$ cat config.mk
export PLATFORM = ihp-sg13g2
export DESIGN_NAME = switch_post_sched
export DESIGN_NICKNAME = d
export VERILOG_FILES = /design/src/rtl/switch_pkg.sv /design/src/rtl/switch_rr_arb4.sv /design/src/rtl/switch_post_sched.sv
export SDC_FILE = /design/constraint.sdc
export NUM_CORES = 1
export LEC_CHECK = 0
export BUFFER_PORTS_ARGS = -buffer_cell sg13g2_buf_4
export CAP_MARGIN = 20
export CORE_AREA = 35 35 121 209
export DETAILED_ROUTE_END_ITERATION = 10
export DIE_AREA = 0 0 156 244
export PLACE_DENSITY = 0.8
export SYNTH_ARGS = -nofsm -noshare
export SYNTH_HDL_FRONTEND = slang
export SYNTH_SLANG_ARGS = --single-unit
$ cat constraint.sdc
create_clock -name clk -period 1.42 [get_ports clk]
set_input_delay 0 -clock clk [delete_from_list [all_inputs] [get_ports clk]]
set_output_delay 0 -clock clk [all_outputs]
set_load 0.02 [all_outputs]
$ cat src/rtl/switch_pkg.sv
// Shared constants and FSM encoding for the switch output-cell schedulers.
package switch_pkg;
    localparam int NPORT      = 4;
    localparam int PTR_W      = 9;
    localparam int CELL_BEATS = 4;
    localparam int CELL_W     = 128;
    localparam int BEAT_W     = $clog2(CELL_BEATS);
    localparam int ADDR_W     = PTR_W + BEAT_W;
    localparam int PORT_W     = 2;

    typedef enum logic {
        ST_IDLE = 1'b0,
        ST_READ = 1'b1
    } state_e;
endpackage

$ cat src/rtl/switch_rr_arb4.sv
// Combinational 4-way round-robin arbiter: searches upward from rr_last+1 (mod 4).
module switch_rr_arb4 (
    input  logic [3:0] req_i,
    input  logic [1:0] rr_last_i,
    output logic       grant_vld_o,
    output logic [3:0] grant_oh_o,
    output logic [1:0] grant_idx_o
);
    always_comb begin
        logic [1:0] idx;
        idx         = 2'd0;
        grant_vld_o = 1'b0;
        grant_oh_o  = 4'b0000;
        grant_idx_o = 2'd0;
        for (int i = 1; i <= 4; i++) begin
            idx = rr_last_i + 2'(i);
            if (!grant_vld_o && req_i[idx]) begin
                grant_vld_o      = 1'b1;
                grant_idx_o      = idx;
                grant_oh_o[idx]  = 1'b1;
            end
        end
    end
endmodule

$ cat src/rtl/switch_post_sched.sv
// Output-cell scheduler: round-robin grants queue-manager descriptors, streams cell beats
// from the cell buffer to the post stage. Optional per-port stats: SWITCH_POST_SCHED_STATS_EN.
module switch_post_sched
    import switch_pkg::*;
(
    input  logic                   clk,
    input  logic                   rst,
    input  logic [NPORT-1:0]       qm_req,
    input  logic [NPORT*PTR_W-1:0] qm_ptr,
    input  logic [NPORT-1:0]       qm_sof,
    input  logic [NPORT-1:0]       qm_eof,
    output logic [NPORT-1:0]       qm_ack,
    output logic                   mem_rd,
    output logic [ADDR_W-1:0]      mem_addr,
    input  logic [CELL_W-1:0]      mem_dout,
    output logic                   o_cell_fifo_wr,
    output logic [NPORT-1:0]       o_cell_fifo_sel,
    output logic [CELL_W-1:0]      o_cell_fifo_din,
    output logic                   o_cell_first,
    output logic                   o_cell_last,
    input  logic [NPORT-1:0]       o_cell_bp,
    output logic                   cell_free,
    output logic [PTR_W-1:0]       cell_free_ptr,
`ifdef SWITCH_POST_SCHED_STATS_EN
    input  logic [1:0]             stat_sel,
    input  logic                   stat_clr,
    output logic [31:0]            stat_cells,
`endif
    output logic                   dbg_state_o
);
    state_e              state_q, state_d;
    logic [PORT_W-1:0]   rr_last_q, rr_last_d;
    logic [BEAT_W-1:0]   beat_q, beat_d;
    logic [PTR_W-1:0]    ptr_q, ptr_d;
    logic                sof_q, sof_d;
    logic                eof_q, eof_d;
    logic [PORT_W-1:0]   port_q, port_d;

    logic                wr_q, wr_d;
    logic [NPORT-1:0]    sel_q, sel_d;
    logic                first_q, first_d;
    logic                last_q, last_d;
    logic                free_q, free_d;
    logic [PTR_W-1:0]    free_ptr_q, free_ptr_d;

    logic [NPORT-1:0]    eligible;
    logic                grant_vld;
    logic [NPORT-1:0]    grant_oh;
    logic [PORT_W-1:0]   grant_idx;
    logic                final_beat;

    // Back-pressure only matters at arbitration; a started cell always runs to completion.
    assign eligible = qm_req & ~o_cell_bp;

    switch_rr_arb4 u_arb (
        .req_i       (eligible),
        .rr_last_i   (rr_last_q),
        .grant_vld_o (grant_vld),
        .grant_oh_o  (grant_oh),
        .grant_idx_o (grant_idx)
    );

    always_comb begin
        state_d   = state_q;
        rr_last_d = rr_last_q;
        beat_d    = beat_q;
        ptr_d     = ptr_q;
        sof_d     = sof_q;
        eof_d     = eof_q;
        port_d    = port_q;
        qm_ack    = '0;
        mem_rd    = 1'b0;
        mem_addr  = '0;
        case (state_q)
            ST_IDLE: begin
                // No grant while reset is held, so no descriptor is consumed and lost.
                if (grant_vld && !rst) begin
                    qm_ack    = grant_oh;
                    rr_last_d = grant_idx;
                    ptr_d     = qm_ptr[grant_idx*PTR_W +: PTR_W];
                    sof_d     = qm_sof[grant_idx];
                    eof_d     = qm_eof[grant_idx];
                    port_d    = grant_idx;
                    beat_d    = '0;
                    state_d   = ST_READ;
                end
            end
            ST_READ: begin
                mem_rd   = 1'b1;
                mem_addr = {ptr_q, beat_q};
                beat_d   = beat_q + 1'b1;
                if (beat_q == BEAT_W'(CELL_BEATS - 1)) begin
                    state_d = ST_IDLE;
                end
            end
            default: state_d = ST_IDLE;
        endcase
    end

    // Write-side controls trail the read by one cycle, aligned with mem_dout.
    assign final_beat = mem_rd && (beat_q == BEAT_W'(CELL_BEATS - 1));

    always_comb begin
        wr_d       = mem_rd;
        sel_d      = mem_rd ? NPORT'(1 << port_q) : '0;
        first_d    = mem_rd && sof_q && (beat_q == '0);
        last_d     = final_beat && eof_q;
        free_d     = final_beat;
        free_ptr_d = final_beat ? ptr_q : free_ptr_q;
    end

    always_ff @(posedge clk) begin
        if (rst) begin
            state_q    <= ST_IDLE;
            rr_last_q  <= 2'd3;
            beat_q     <= '0;
            ptr_q      <= '0;
            sof_q      <= 1'b0;
            eof_q      <= 1'b0;
            port_q     <= '0;
            wr_q       <= 1'b0;
            sel_q      <= '0;
            first_q    <= 1'b0;
            last_q     <= 1'b0;
            free_q     <= 1'b0;
            free_ptr_q <= '0;
        end else begin
            state_q    <= state_d;
            rr_last_q  <= rr_last_d;
            beat_q     <= beat_d;
            ptr_q      <= ptr_d;
            sof_q      <= sof_d;
            eof_q      <= eof_d;
            port_q     <= port_d;
            wr_q       <= wr_d;
            sel_q      <= sel_d;
            first_q    <= first_d;
            last_q     <= last_d;
            free_q     <= free_d;
            free_ptr_q <= free_ptr_d;
        end
    end

    assign o_cell_fifo_wr  = wr_q;
    assign o_cell_fifo_sel = sel_q;
    assign o_cell_fifo_din = wr_q ? mem_dout : '0;
    assign o_cell_first    = first_q;
    assign o_cell_last     = last_q;
    assign cell_free       = free_q;
    assign cell_free_ptr   = free_ptr_q;
    assign dbg_state_o     = state_q;

`ifdef SWITCH_POST_SCHED_STATS_EN
    logic [31:0] cnt_q [NPORT];
    logic [31:0] cnt_d [NPORT];
    logic [31:0] stat_q;

    // A cell counts on its final-beat write; clear takes precedence over that increment.
    always_comb begin
        for (int p = 0; p < NPORT; p++) begin
            cnt_d[p] = cnt_q[p];
            if (stat_clr) begin
                cnt_d[p] = '0;
            end else if (free_q && sel_q[p]) begin
                cnt_d[p] = cnt_q[p] + 32'd1;
            end
        end
    end

    always_ff @(posedge clk) begin
        if (rst) begin
            for (int p = 0; p < NPORT; p++) begin
                cnt_q[p] <= '0;
            end
            stat_q <= '0;
        end else begin
            for (int p = 0; p < NPORT; p++) begin
                cnt_q[p] <= cnt_d[p];
            end
            stat_q <= cnt_q[stat_sel];
        end
    end

    assign stat_cells = stat_q;
`endif
endmodule

### Word level (Yosys, flattened, before mapping)

Index checks and enable logic that the tools add are counted.

* bits in registers: 35
* latch bits: 0
* bits in writable memories: 0
* ROM bits: 0
* bits of input ports: 182
* output and inout bits: 162
* word-level logic and storage cells: 99
* memories kept: 0

* $add $sub $neg: 4
* multipliers: 1
* div/mod/pow operators: 0
* magnitude comparators: 9
* equality and inequality tests: 2
* shift operators: 2
* muxes and demuxes: 42
* bitwise logic cells: 7
* reduce and logical (&&, ||, !) cells: 19

Operator list (count)
* 128-bit two-way mux: 1
* 36-bit by 7-bit indexed part select with 9-bit output: 1
* 4-bit two-way mux: 6
* 1-bit two-way mux: 17
* 2-bit by 3-bit less-than comparator with 1-bit output, second input constant: 5
* 1-bit binary-select mux with 2-bit select: 6
* 1-bit logical AND: 12
* 4-bit OR: 3
* 11-bit two-way mux: 1
* 2-bit two-way mux: 5
* 1-bit demux with 2-bit select: 4
* 2-bit by 1-bit greater-or-equal comparator with 1-bit output, second input constant: 4
* 2-bit by 4-bit multiplier with 6-bit output, second input constant: 1
* 2-bit by 1-bit adder with 2-bit output, second input constant: 2
* 2-bit adder, second input constant: 2
* 4-bit AND: 1
* 1-bit logical NOT: 4
* 4-bit NOT: 1
* 2-bit one-hot mux with 2 select lines: 1
* 1-bit by 2-bit left shift with 4-bit output, first input constant: 1
* 2-bit == test, second input constant: 1
* 2-bit logical NOT: 1
* 2-bit != test, second input constant: 1
* 1-bit NOT: 2
* other kinds (3): 3

### Logic depth before layout (Yosys ltp)

Gate-level depths: netlist (run 1).

* depth in word-level cells: 17
* mapped depth: 8
* depth with buffers taken out: 6

### Cells and area by module

A second synthesis (run 1) with hierarchy kept.

* cells, all modules: 340
* area total of the unflattened synthesis: 4962.3 sq um

By module, submodules not included
* switch_post_sched: instances 1, cells each 303, area an instance 4619.5 sq um, seq. area each 1714.6 sq um
* switch_rr_arb4: instances 1, cells each 37, area an instance 342.9 sq um, seq. area each 0.0 sq um

### Worst setup path before layout (run 1)

Ideal clock, no wire load.

* path type: register to register
* start: register rr_last_q[1]
* end: register ptr_q[2]
* library setup time: 0.122 ns
* arrival: 1.024 ns
* required time: 1.298 ns
* path slack: 0.275 ns
* cell stages (with the launch flop): 9
* buffers on the path: 3
* clock period less this slack: 1.145 ns
* cells stage by stage: dfrbpq_1 > buf_4 > mux2_2 > a22oi_1 > buf_2 > and2_1 > buf_4 > mux4_1 > mux2_1

* cells in the longest elaborated chain, start to end: 15
* elaborated cells on any way between the ends: 29
* those cells by class: 3 x add/sub; 1 x mul; 1 x shift; 16 x mux; 8 x reduce/logical

RTL lines
* start, declared: RTL line switch_post_sched.sv:32 `logic [PORT_W-1:0] rr_last_q, rr_last_d;`
* start signal, assigned: RTL line switch_post_sched.sv:129 `rr_last_q <= rr_last_d;`
* 2-bit by 1-bit adder with 2-bit output: RTL line switch_rr_arb4.sv:16 `idx = rr_last_i + 2'(i);`
* 1-bit binary-select mux with 2-bit select: RTL line switch_rr_arb4.sv:17 `if (!grant_vld_o && req_i[idx]) begin`
* 1-bit two-way mux (implied by the code): RTL line switch_rr_arb4.sv:17
* 1-bit two-way mux: RTL line switch_rr_arb4.sv:17
* 1-bit logical NOT: RTL line switch_rr_arb4.sv:17
* 1-bit logical AND: RTL line switch_rr_arb4.sv:17
* 1-bit two-way mux: RTL line switch_rr_arb4.sv:17
* 1-bit logical NOT: RTL line switch_rr_arb4.sv:17
* 1-bit logical AND: RTL line switch_rr_arb4.sv:17
* 1-bit two-way mux: RTL line switch_rr_arb4.sv:17
* 1-bit logical NOT: RTL line switch_rr_arb4.sv:17
* 1-bit logical AND: RTL line switch_rr_arb4.sv:17
* 2-bit two-way mux / 1-bit two-way mux (equally long branches): RTL line switch_rr_arb4.sv:17
* 2-bit by 4-bit multiplier with 6-bit output / 1-bit logical AND (equally long branches): RTL line switch_post_sched.sv:80, switch_post_sched.sv:77
* 36-bit by 7-bit indexed part select with 9-bit output / 2-bit AND reduction (equally long branches)
* end signal, assigned: RTL line switch_post_sched.sv:131 `ptr_q <= ptr_d;`
* end, declared: RTL line switch_post_sched.sv:34 `logic [PTR_W-1:0] ptr_q, ptr_d;`

Several ways; a longest one is shown, not always the timed one. The select of a mux whose other input is x is not followed.
A chain may end at the register's enable or synchronous reset.

### Final worst setup path (run 1)

* start: register rr_last_q[1]
* end: register ptr_q[7]

The elaborated chain is that of the path after synthesis.

==> results.sh, run 1 <==
export IMPL_cts_tree="built"
export IMPL_worstSetupStartpointType="flop"
export IMPL_dpl_hpwl_um=27720
export IMPL_taps=0
export IMPL_die_w_um=156
export IMPL_routed_wl_um=29270
export IMPL_grt_util_all_layers_pct=9.938
export IMPL_setup_ws_ps=90.18
export IMPL_area_growth_pct=109.7
export IMPL_synthFlopType="dfrbpq_1"
export IMPL_hold_viol=0
export IMPL_fin_util_pct=72.35
export IMPL_min_period_ps=1330
export IMPL_hold_slack_ps=121.7
export IMPL_maxSlewHeadroom_pct=88.23
export IMPL_ys_warnings_count=1
export IMPL_arrival_ps=1380
export IMPL_tns_ps=0
export IMPL_fmax_mhz=752.0
export IMPL_layout_cells_non_filler=792
export IMPL_path_class="reg -> reg"
export IMPL_status="finished clean"
export IMPL_drv_fanout=0
export IMPL_grt_max_degree=9
export IMPL_first_iter_violations=229
export IMPL_yosys_top_cells_area="dfrbpq_1 (34%), and2_1 (26%), and3_1 (5.0%)"
export IMPL_nets=971
export IMPL_yosysTopAreaCell="dfrbpq_1"
export IMPL_yosysMostFrequentCell="and2_1"
export IMPL_place_ws_ps=112.4
export IMPL_slew_violations=0
export IMPL_core_area_mm2=0.01462
export IMPL_finalClockSkew_ps=3.327
export IMPL_rsz0062_at_grt="false"
export IMPL_post_drt_wl_per_cell_um=36.95
export IMPL_dp_cells=777
export IMPL_ys_ff_latch=35
export IMPL_grt_pass1_wl_um=37580
export IMPL_critPathCaptureType="flop"
export IMPL_die_y_um=244
export IMPL_clkSlewWorstSetupHoldPaths_ps=30
export IMPL_htree_levels=3
export IMPL_cts_root_buf="buf_8"
export IMPL_cap_viol_max_count=0
export IMPL_period_share_pct=93.65
export IMPL_syn_area_mm2=0.005042
export IMPL_finalSetupViolCount=0
export IMPL_clock_sinks=35
export IMPL_crit_required_ps=1470
export IMPL_rrSetupSlack_ps=90
export IMPL_initial_core_util_pct=34.50
export IMPL_drc_errors=0
export IMPL_fin_area_mm2=0.01057
export IMPL_power_mw=3.166
export IMPL_gp_congestion=0.7209
export IMPL_crit_fanout=8
export IMPL_placed_area_mm2=0.01032
export IMPL_syn_avg_cell_area_um2=13.03
export IMPL_vias_per_cell=4.755
export IMPL_wl_metal3_um=18700
export IMPL_wl_metal2_um=10060
export IMPL_io_pins=344
export IMPL_numCtsBuffers=9
export IMPL_max_clock_path_buffers=2
export IMPL_rows=45
export IMPL_hp_class="in -> reg"
export IMPL_synth_cells=387
export IMPL_ant_nets=0
export IMPL_metal4_length_um=432
export IMPL_first_pass_iters=4
export IMPL_drive_gt1_share_pct=45.96
export IMPL_grt_pass1_vias=3729
export IMPL_power_density_mw_per_mm2=299.4
export IMPL_antenna_found_initial=0
export IMPL_die_area_mm2=0.03806
export IMPL_leakage_nw=365.3
export IMPL_worst_pin_slew_ps=295.2
export IMPL_synth_cell_types=30
export IMPL_ys_seq_area_share_pct=34.01
export IMPL_io_buffers=343
export IMPL_synth_top_cell_area_share_pct=34.01
export IMPL_peakVddDrop_v=0.004741
export IMPL_antenna_cells=0
export IMPL_nFillCells=729
export IMPL_vias=3766
export IMPL_grt_overflow_total=0
export IMPL_clkLatencyLatePin_ps=170
export IMPL_synth_top_cells_by_count="and2_1 (142), dfrbpq_1 (35), inv_1 (31)"
==> final timing paths <==
kind | depth (start not counted) | startpoint | endpoint
hold / removal | 5 | qm_sof[3] | sof_q
setup / recovery | 6 | rr_last_q[1] | ptr_q[7]
hold reg to reg | 1 | eof_q | o_cell_last
setup reg to reg | 6 | rr_last_q[1] | ptr_q[7]
==> flip-flops by register name (all words and copies together) (netlist names) <==
signal           cells
port_q               2
o_cell_last          1
dbg_state_o          1
sof_q                1
cell_free_ptr        9
o_cell_fifo_sel      4
ptr_q                9
beat_q               2
o_cell_fifo_wr       1
cell_free            1
rr_last_q            2
o_cell_first         1
eof_q                1
==> routing by layer <==
metal   share of wire [%]  vias up  GRT usage, %
Metal5               0.26        -       0.09398
Metal4                1.5        2       0.01181
Metal3                 64       88         21.50
Metal2                 34     1625         17.52
Metal1                  -     2051             -
==> timing repair <==
| item | 4_1_cts | 5_1_grt |
|---|---|---|
| setup buffers | 0 | 0 |
| setup endpoints to repair | 0 | 0 |
| hold buffers | 1 | 0 |
| endpoints found under the hold margin | 1 | 0 |
| gates resized for setup | 0 | 0 |
==> area by class of cell <==
type	count	area [um2]	area share [%]
clock inverters	5	27.22	0.2574
clock buffers	9	212.3	2.008
repair buffers	389	5340	50.50
tie cells	35	254.0	2.402
flip-flops and latches	35	1715	16.21
multi-input cells	288	2858	27.02
inverters	31	168.7	1.596
==> cells in the final DEF, fill, tap and decap left out, types with 12 or more instances in the layout <==
cell      instances
buf_4           343
o21ai_1          23
and2_1          142
inv_1            36
and3_1           20
a21oi_1          26
dfrbpq_1         35
tiehi            35
buf_1            43
a22oi_1          13
nand2_1          12
==> critical path, cell delays in order, from the launching register on <==
cell      delay [ps]
dfrbpq_1         200
buf_1            180
nand2_1          130
a21oi_2          130
and2_1           210
mux4_1           260
mux2_1           110
==> cells by family after synthesis <==
| group | count (synthesis) | share of synthesized area (%) |
|---|---|---|
| buf+inv | 63 | 9.177 |
| simple gates | 215 | 40.20 |
| compound gates | 65 | 12.44 |
| flops | 35 | 34.01 |
| other cells | 1 | 0.1440 |
| xor+xnor | 1 | 0.2879 |
| mux | 7 | 3.743 |
==> power by group <==
group / total, mW / internal [mW] / switching [mW]
sequential: 1.46 / 1.42 / 0.0369
clock: 0.746 / 0.475 / 0.271
combinational: 0.959 / 0.544 / 0.414
total: 3.17 / 2.44 / 0.722
No activity file was read; power rests on OpenSTA's default activity.
==> run 2: changes to the inputs <==
--- a/config.mk
+++ b/config.mk
@@ -7,10 +7,10 @@
 export LEC_CHECK = 0
 export BUFFER_PORTS_ARGS = -buffer_cell sg13g2_buf_4
 export CAP_MARGIN = 20
-export CORE_AREA = 35 35 121 209
+export CORE_AREA = 35 35 123 212
 export DETAILED_ROUTE_END_ITERATION = 10
-export DIE_AREA = 0 0 156 244
-export PLACE_DENSITY = 0.8
+export DIE_AREA = 0 0 158 247
+export PLACE_DENSITY = 0.81
 export SYNTH_ARGS = -nofsm -noshare
 export SYNTH_HDL_FRONTEND = slang
 export SYNTH_SLANG_ARGS = --single-unit
==> constraint.sdc (replaced) <==
create_clock -name clk -period 1.1 [get_ports clk]
set_input_delay 0 -clock clk [delete_from_list [all_inputs] [get_ports clk]]
set_output_delay 0 -clock clk [all_outputs]
set_load 0.02 [all_outputs]
==> run 2 against run 1 <==
The run now ends with negative setup slack unresolved. Register-to-register slack got worse by 200 ps. Global-route usage increased by 0.17 points. Sequential share of layout area decreased by 1.1 points. Fmax increased by 9.6%. Flip-flop and latch count unchanged. Clock skew increased by 1.4 ps. Total power increased by 38%.
==> results.sh, run 2 (synthesis gave the netlist of run 1 again) <==
export IMPL_rows=46
export IMPL_finalSetupViolCount=13
export IMPL_initial_core_util_pct=33.01
export IMPL_status="finished with violations"
export IMPL_ant_nets=0
export IMPL_clkSlewWorstSetupHoldPaths_ps=30
export IMPL_io_pins=344
export IMPL_violations="negative setup slack"
export IMPL_cp_top_family="multiplexers"
export IMPL_hold_slack_ps=79.97
export IMPL_rsz0062_at_grt="true"
export IMPL_crit_path_cell_trace="mux2_2, a22oi_1, buf_1, and2_2, mux4_1, mux2_1"
export IMPL_nFillCells=706
export IMPL_antenna_found_initial=0
export IMPL_final_cell_mix="buf_4 (343), and2_1 (140), buf_1 (52)"
export IMPL_taps=0
export IMPL_io_buffers=343
export IMPL_hp_class="in -> reg"
export IMPL_worstSetupStartpointType="flop"
export IMPL_crit_cells=6
export IMPL_clock_sinks=35
export IMPL_die_y_um=247
export IMPL_setup_ws_ps=-113.5
export IMPL_crit_required_ps=1150
export IMPL_maxSlewHeadroom_pct=92.55
export IMPL_vias_per_cell=5.052
export IMPL_grt_util_all_layers_pct=10.11
export IMPL_drive_gt1_share_pct=49.94
export IMPL_critPathCaptureType="flop"
export IMPL_die_w_um=158
export IMPL_pwr_share_clk_pct=22.3
export IMPL_comb_power_share_pct=34.5
export IMPL_max_clock_path_buffers=2
export IMPL_power_density_mw_per_mm2=384.3
export IMPL_cap_viol_max_count=0
export IMPL_peakVddDrop_v=0.006208
export IMPL_hold_viol=0
export IMPL_numCtsBuffers=9
export IMPL_cts_root_buf="buf_8"
export IMPL_fmax_mhz=824.1
export IMPL_place_ws_ps=-213.7
export IMPL_power_mw=4.367
export IMPL_drv_fanout=0
export IMPL_critPathBufInv=1
export IMPL_crit_fanout=4
export IMPL_drc_errors=0
export IMPL_slowest_delay_ps=210
export IMPL_grt_pass1_vias=3986
export IMPL_core_area_mm2=0.01527
export IMPL_p_int_mw=3.335
export IMPL_period_share_pct=110.3
export IMPL_layout_commonest_cell="buf_4"
export IMPL_arrival_ps=1260
export IMPL_nets=1004
export IMPL_dpl_hpwl_um=28690
export IMPL_worst_pin_slew_ps=186.7
export IMPL_first_pass_iters=6
export IMPL_crit_slowest_cell="dfrbpq_2"
export IMPL_area_growth_pct=125.4
export IMPL_post_drt_wl_per_cell_um=37.96
export IMPL_cts_tree="built"
export IMPL_grt_max_degree=9
export IMPL_min_period_ps=1213
export IMPL_antenna_cells=0
export IMPL_htree_levels=3
export IMPL_whs_path_depth=4
export IMPL_slew_violations=0
export IMPL_gp_congestion=0.6879
export IMPL_die_area_mm2=0.03903
export IMPL_clkLatencyLatePin_ps=170
export IMPL_leakage_nw=381.7
export IMPL_power_switching_mw=1.032
export IMPL_grt_pass1_wl_um=39750
export IMPL_vias=4168
export IMPL_grt_overflow_total=0
export IMPL_r2r_cells=6
export IMPL_path_class="reg -> reg"
export IMPL_routed_wl_um=31320
export IMPL_seq_power_share_pct=43.2
export IMPL_tns_ps=-1005
export IMPL_finalClockSkew_ps=4.715
export IMPL_sw_frac_of_total_pct=23.63
export IMPL_first_iter_violations=236
-- run 2: cell count changes in the layout (fill, tap and decap cells not counted), sizes merged --
cell / change
buf: +33
-- run 2: final timing paths --
kind | to | slack (ps) | startpoint
setup / recovery | ptr_q[2] | -110 | rr_last_q[1]
hold / removal | port_q[0] | 80 | rst
setup reg to reg | ptr_q[2] | -110 | rr_last_q[1]
hold reg to reg | o_cell_last | 280 | eof_q
-- run 2: final cells by class --
type / instances / area (um2) / area share, %
Clock buffer: 9 / 212.3 / 1.868
Sequential cell: 35 / 1716 / 15.10
Tie cell: 35 / 254.0 / 2.235
Multi-Input combinational cell: 288 / 2979 / 26.21
Inverter: 31 / 168.7 / 1.485
Timing Repair Buffer: 422 / 6007 / 52.86
Clock inverter: 5 / 27.22 / 0.2395
-- run 2: timing repair --
item / 4_1_cts / 5_1_grt
hold endpoints to repair: 2 / 0
hold buffers: 1 / 0
gates resized for setup: 34 / 19
setup buffers: 3 / 2
endpoints found under the setup margin: 15 / 25
pin swaps: 17 / 36
-- run 2: routing by layer --
metal   wire (um)  vias up  share of wire, %  track usage (%)
Metal5          0        -                 0                0
Metal2      12310     1902                39            19.95
Metal3      18210      146                58            20.24
Metal4        798        0               2.5           0.1014
Metal1          -     2120                 -                -
-- run 2: metrics by stage --
stage	cells	utilization (%)	area (um2)
6_report	825	74.41	11370
5_1_grt	825	74.41	11370
4_1_cts	825	73.07	11160
3_5_place_dp	807	69.79	10660
3_3_place_gp	804	69.65	10640
2_1_floorplan	421	-	5307
-- run 2: worst reg2reg max path, stage by stage, from the launching register on --
cell      delay (ps)
dfrbpq_2         210
mux2_2           180
a22oi_1          160
buf_1            130
and2_2           140
mux4_1           140
mux2_1           120
-- run 2: power groups by stage --
stage / sequential, mW / clock [mW] / combinational [mW]
after global placement: 1.89 / 0 / 1.29
after floorplan: 1.89 / 0 / 0.548
after CTS: 1.88 / 0.990 / 1.42
after detailed placement: 1.90 / 0 / 1.33
after global routing: 1.89 / 1.04 / 1.59
final: 1.88 / 0.976 / 1.51
==> run 3: changes to the inputs <==
--- a/config.mk
+++ b/config.mk
@@ -10,7 +10,7 @@
 export CORE_AREA = 35 35 123 212
 export DETAILED_ROUTE_END_ITERATION = 10
 export DIE_AREA = 0 0 158 247
-export PLACE_DENSITY = 0.81
+export PLACE_DENSITY = 0.84
 export SYNTH_ARGS = -nofsm -noshare
 export SYNTH_HDL_FRONTEND = slang
 export SYNTH_SLANG_ARGS = --single-unit
==> run 3 against run 2 <==
The run still ends with negative setup slack unresolved. Via count up 1.3%. Critical path depth unchanged. Final area down 3.7%. Flip-flop and latch count unchanged. Count of clock-buffer cells in the layout unchanged. Combinational power down 9.9%. Sequential power about the same.
==> results.sh, run 3 (synthesis gave the netlist of run 1 again) <==
export IMPL_status="finished with violations"
export IMPL_violations="negative setup slack"
export IMPL_ant_nets=0
export IMPL_critPathBufInv=1
export IMPL_final_cell_mix="buf_4 (345), and2_1 (140), buf_1 (43)"
export IMPL_maxSlewHeadroom_pct=91.01
export IMPL_hold_viol=0
export IMPL_cts_root_buf="buf_8"
export IMPL_clock_sinks=35
export IMPL_antenna_found_initial=0
export IMPL_r2r_start="rr_last_q[1]"
export IMPL_cp_top_family="multiplexers"
export IMPL_fin_util_pct=71.63
export IMPL_nets=992
export IMPL_grt_util_all_layers_pct=10.86
export IMPL_antenna_cells=0
export IMPL_seq_power_share_pct=44.8
export IMPL_fmax_mhz=857.6
export IMPL_io_buffers=343
export IMPL_critPathCaptureType="flop"
export IMPL_finalSetupViolCount=10
export IMPL_core_area_mm2=0.01527
export IMPL_grt_pass1_vias=3971
export IMPL_peakVddDrop_v=0.007834
export IMPL_placed_area_mm2=0.01051
export IMPL_worstSetupStartpointType="flop"
export IMPL_die_area_mm2=0.03903
export IMPL_nFillCells=743
export IMPL_initial_core_util_pct=33.01
export IMPL_grt_busiest_layer="Metal2"
export IMPL_crit_required_ps=1150
export IMPL_use_metal4_pct=0.3493
export IMPL_grt_overflow_total=0
export IMPL_finalClockSkew_ps=2.591
export IMPL_clkLatencyLatePin_ps=170
export IMPL_rsz0062_at_grt="true"
export IMPL_drc_errors=0
export IMPL_rrSetupSlack_ps=-70
export IMPL_worstSetupStartpoint="rr_last_q[1]"
export IMPL_max_clock_path_buffers=2
export IMPL_setup_ws_ps=-66.10
export IMPL_grt_pass1_wl_um=42070
export IMPL_tns_ps=-335.5
export IMPL_worst_pin_slew_ps=225.4
export IMPL_htree_levels=3
export IMPL_crit_slowest_cell="dfrbpq_2"
export IMPL_clkSlewWorstSetupHoldPaths_ps=30
export IMPL_die_w_um=158
export IMPL_power_density_mw_per_mm2=385.1
export IMPL_crit_path_cell_trace="mux2_2, a22oi_1, buf_4, and2_2, mux4_1, mux2_1"
export IMPL_arrival_ps=1220
export IMPL_rows=46
export IMPL_gp_congestion=0.7644
export IMPL_multi_input_area_mm2=0.002889
export IMPL_min_period_ps=1166
export IMPL_crit_fanout=6
export IMPL_leakage_nw=393.9
export IMPL_use_metal3_pct=20.21
export IMPL_vias_per_cell=5.192
export IMPL_drive_gt1_share_pct=48.34
export IMPL_p_int_mw=3.234
export IMPL_pwr_share_clk_pct=22.9
export IMPL_period_share_pct=106.0
export IMPL_dpl_hpwl_um=30750
export IMPL_first_pass_iters=4
export IMPL_vias=4221
export IMPL_fin_area_mm2=0.01094
export IMPL_drv_fanout=0
export IMPL_grt_util_metal2_pct=23.06
export IMPL_routed_wl_um=33030
export IMPL_area_growth_pct=117.0
export IMPL_numCtsBuffers=9
export IMPL_power_switching_mw=0.9789
export IMPL_cts_tree="built"
export IMPL_post_drt_wl_per_cell_um=40.62
export IMPL_taps=0
export IMPL_path_class="reg -> reg"
export IMPL_sw_frac_of_total_pct=23.23
export IMPL_slew_violations=0
export IMPL_crit_cells=6
export IMPL_first_iter_violations=295
export IMPL_cap_viol_max_count=0
export IMPL_layout_commonest_cell="buf_4"
export IMPL_hp_class="in -> reg"
export IMPL_seq_area_mm2=0.001716
export IMPL_r2r_cells=6
export IMPL_whs_path_depth=4
export IMPL_io_pins=344
export IMPL_grt_max_degree=9
export IMPL_slowest_delay_ps=200
export IMPL_comb_power_share_pct=32.4
export IMPL_die_y_um=247
export IMPL_hp_start="rst"
[run 3: changes by cell type in the layout (fill, tap and decap cells not counted), sizes merged]
| cell | delta |
|---|---|
| buf | -12 |
[run 3: path summary, 6_finish.rpt]
check                end
max             ptr_q[2]
min            port_q[0]
max reg2reg     ptr_q[2]
min reg2reg  o_cell_last
[run 3: layer usage]
layer	wire length [um]	share of wire [%]
Metal5	46	0.14
Metal4	1037	3.1
Metal3	18210	55
Metal2	13730	42
[run 3: worst reg2reg max path: cells and delay by family, from the launching register on]
| kind | cells | stage delay (ps) |
|---|---|---|
| AO/OA/AOI/OAI | 1 | 90 |
| buffers and inverters | 1 | 150 |
| flip-flops | 1 | 200 |
| multiplexers | 3 | 460 |
| AND/OR/NAND/NOR | 1 | 140 |
[run 3: power groups by stage]
stage               clock network [mW]  logic [mW]  registers [mW]
finish                           0.964        1.36            1.89
global route                      1.05        1.45            1.89
CTS                              0.984        1.32            1.89
detailed placement                   0        1.29            1.90
global placement                     0        1.25            1.89
floorplan                            0       0.548            1.89
[run 3: cell type report]
cell class / count / share of cell area, %
Sequential cell: 35 / 15.69
Timing Repair Buffer: 410 / 51.84
Clock buffer: 9 / 1.940
Tie cell: 35 / 2.322
Clock inverter: 5 / 0.2488
Multi-Input combinational cell: 288 / 26.40
Inverter: 31 / 1.559
[run 3: metrics by stage]
| step | power (mW) | hold slack, ps | worst slack (ps) | instances |
|---|---|---|---|---|
| 6_report | 4.214 | 94.03 | -66.10 | 813 |
| 5_1_grt | 4.385 | 98.29 | -95.75 | 813 |
| 4_1_cts | 4.192 | 83.19 | -47.70 | 812 |
| 3_5_place_dp | 3.187 | 172.5 | -146.8 | 795 |
| 3_3_place_gp | 3.146 | 166.1 | -43.76 | 794 |
| 2_1_floorplan | 2.436 | 95.53 | -14.33 | 421 |
[run 3: repair_timing]
action	in CTS	in global routing
setup endpoints to repair	14	26
pin swaps	3	10
gates resized for setup	12	18
hold buffers	1	0
endpoints found under the hold margin	2	0
setup buffers	2	1
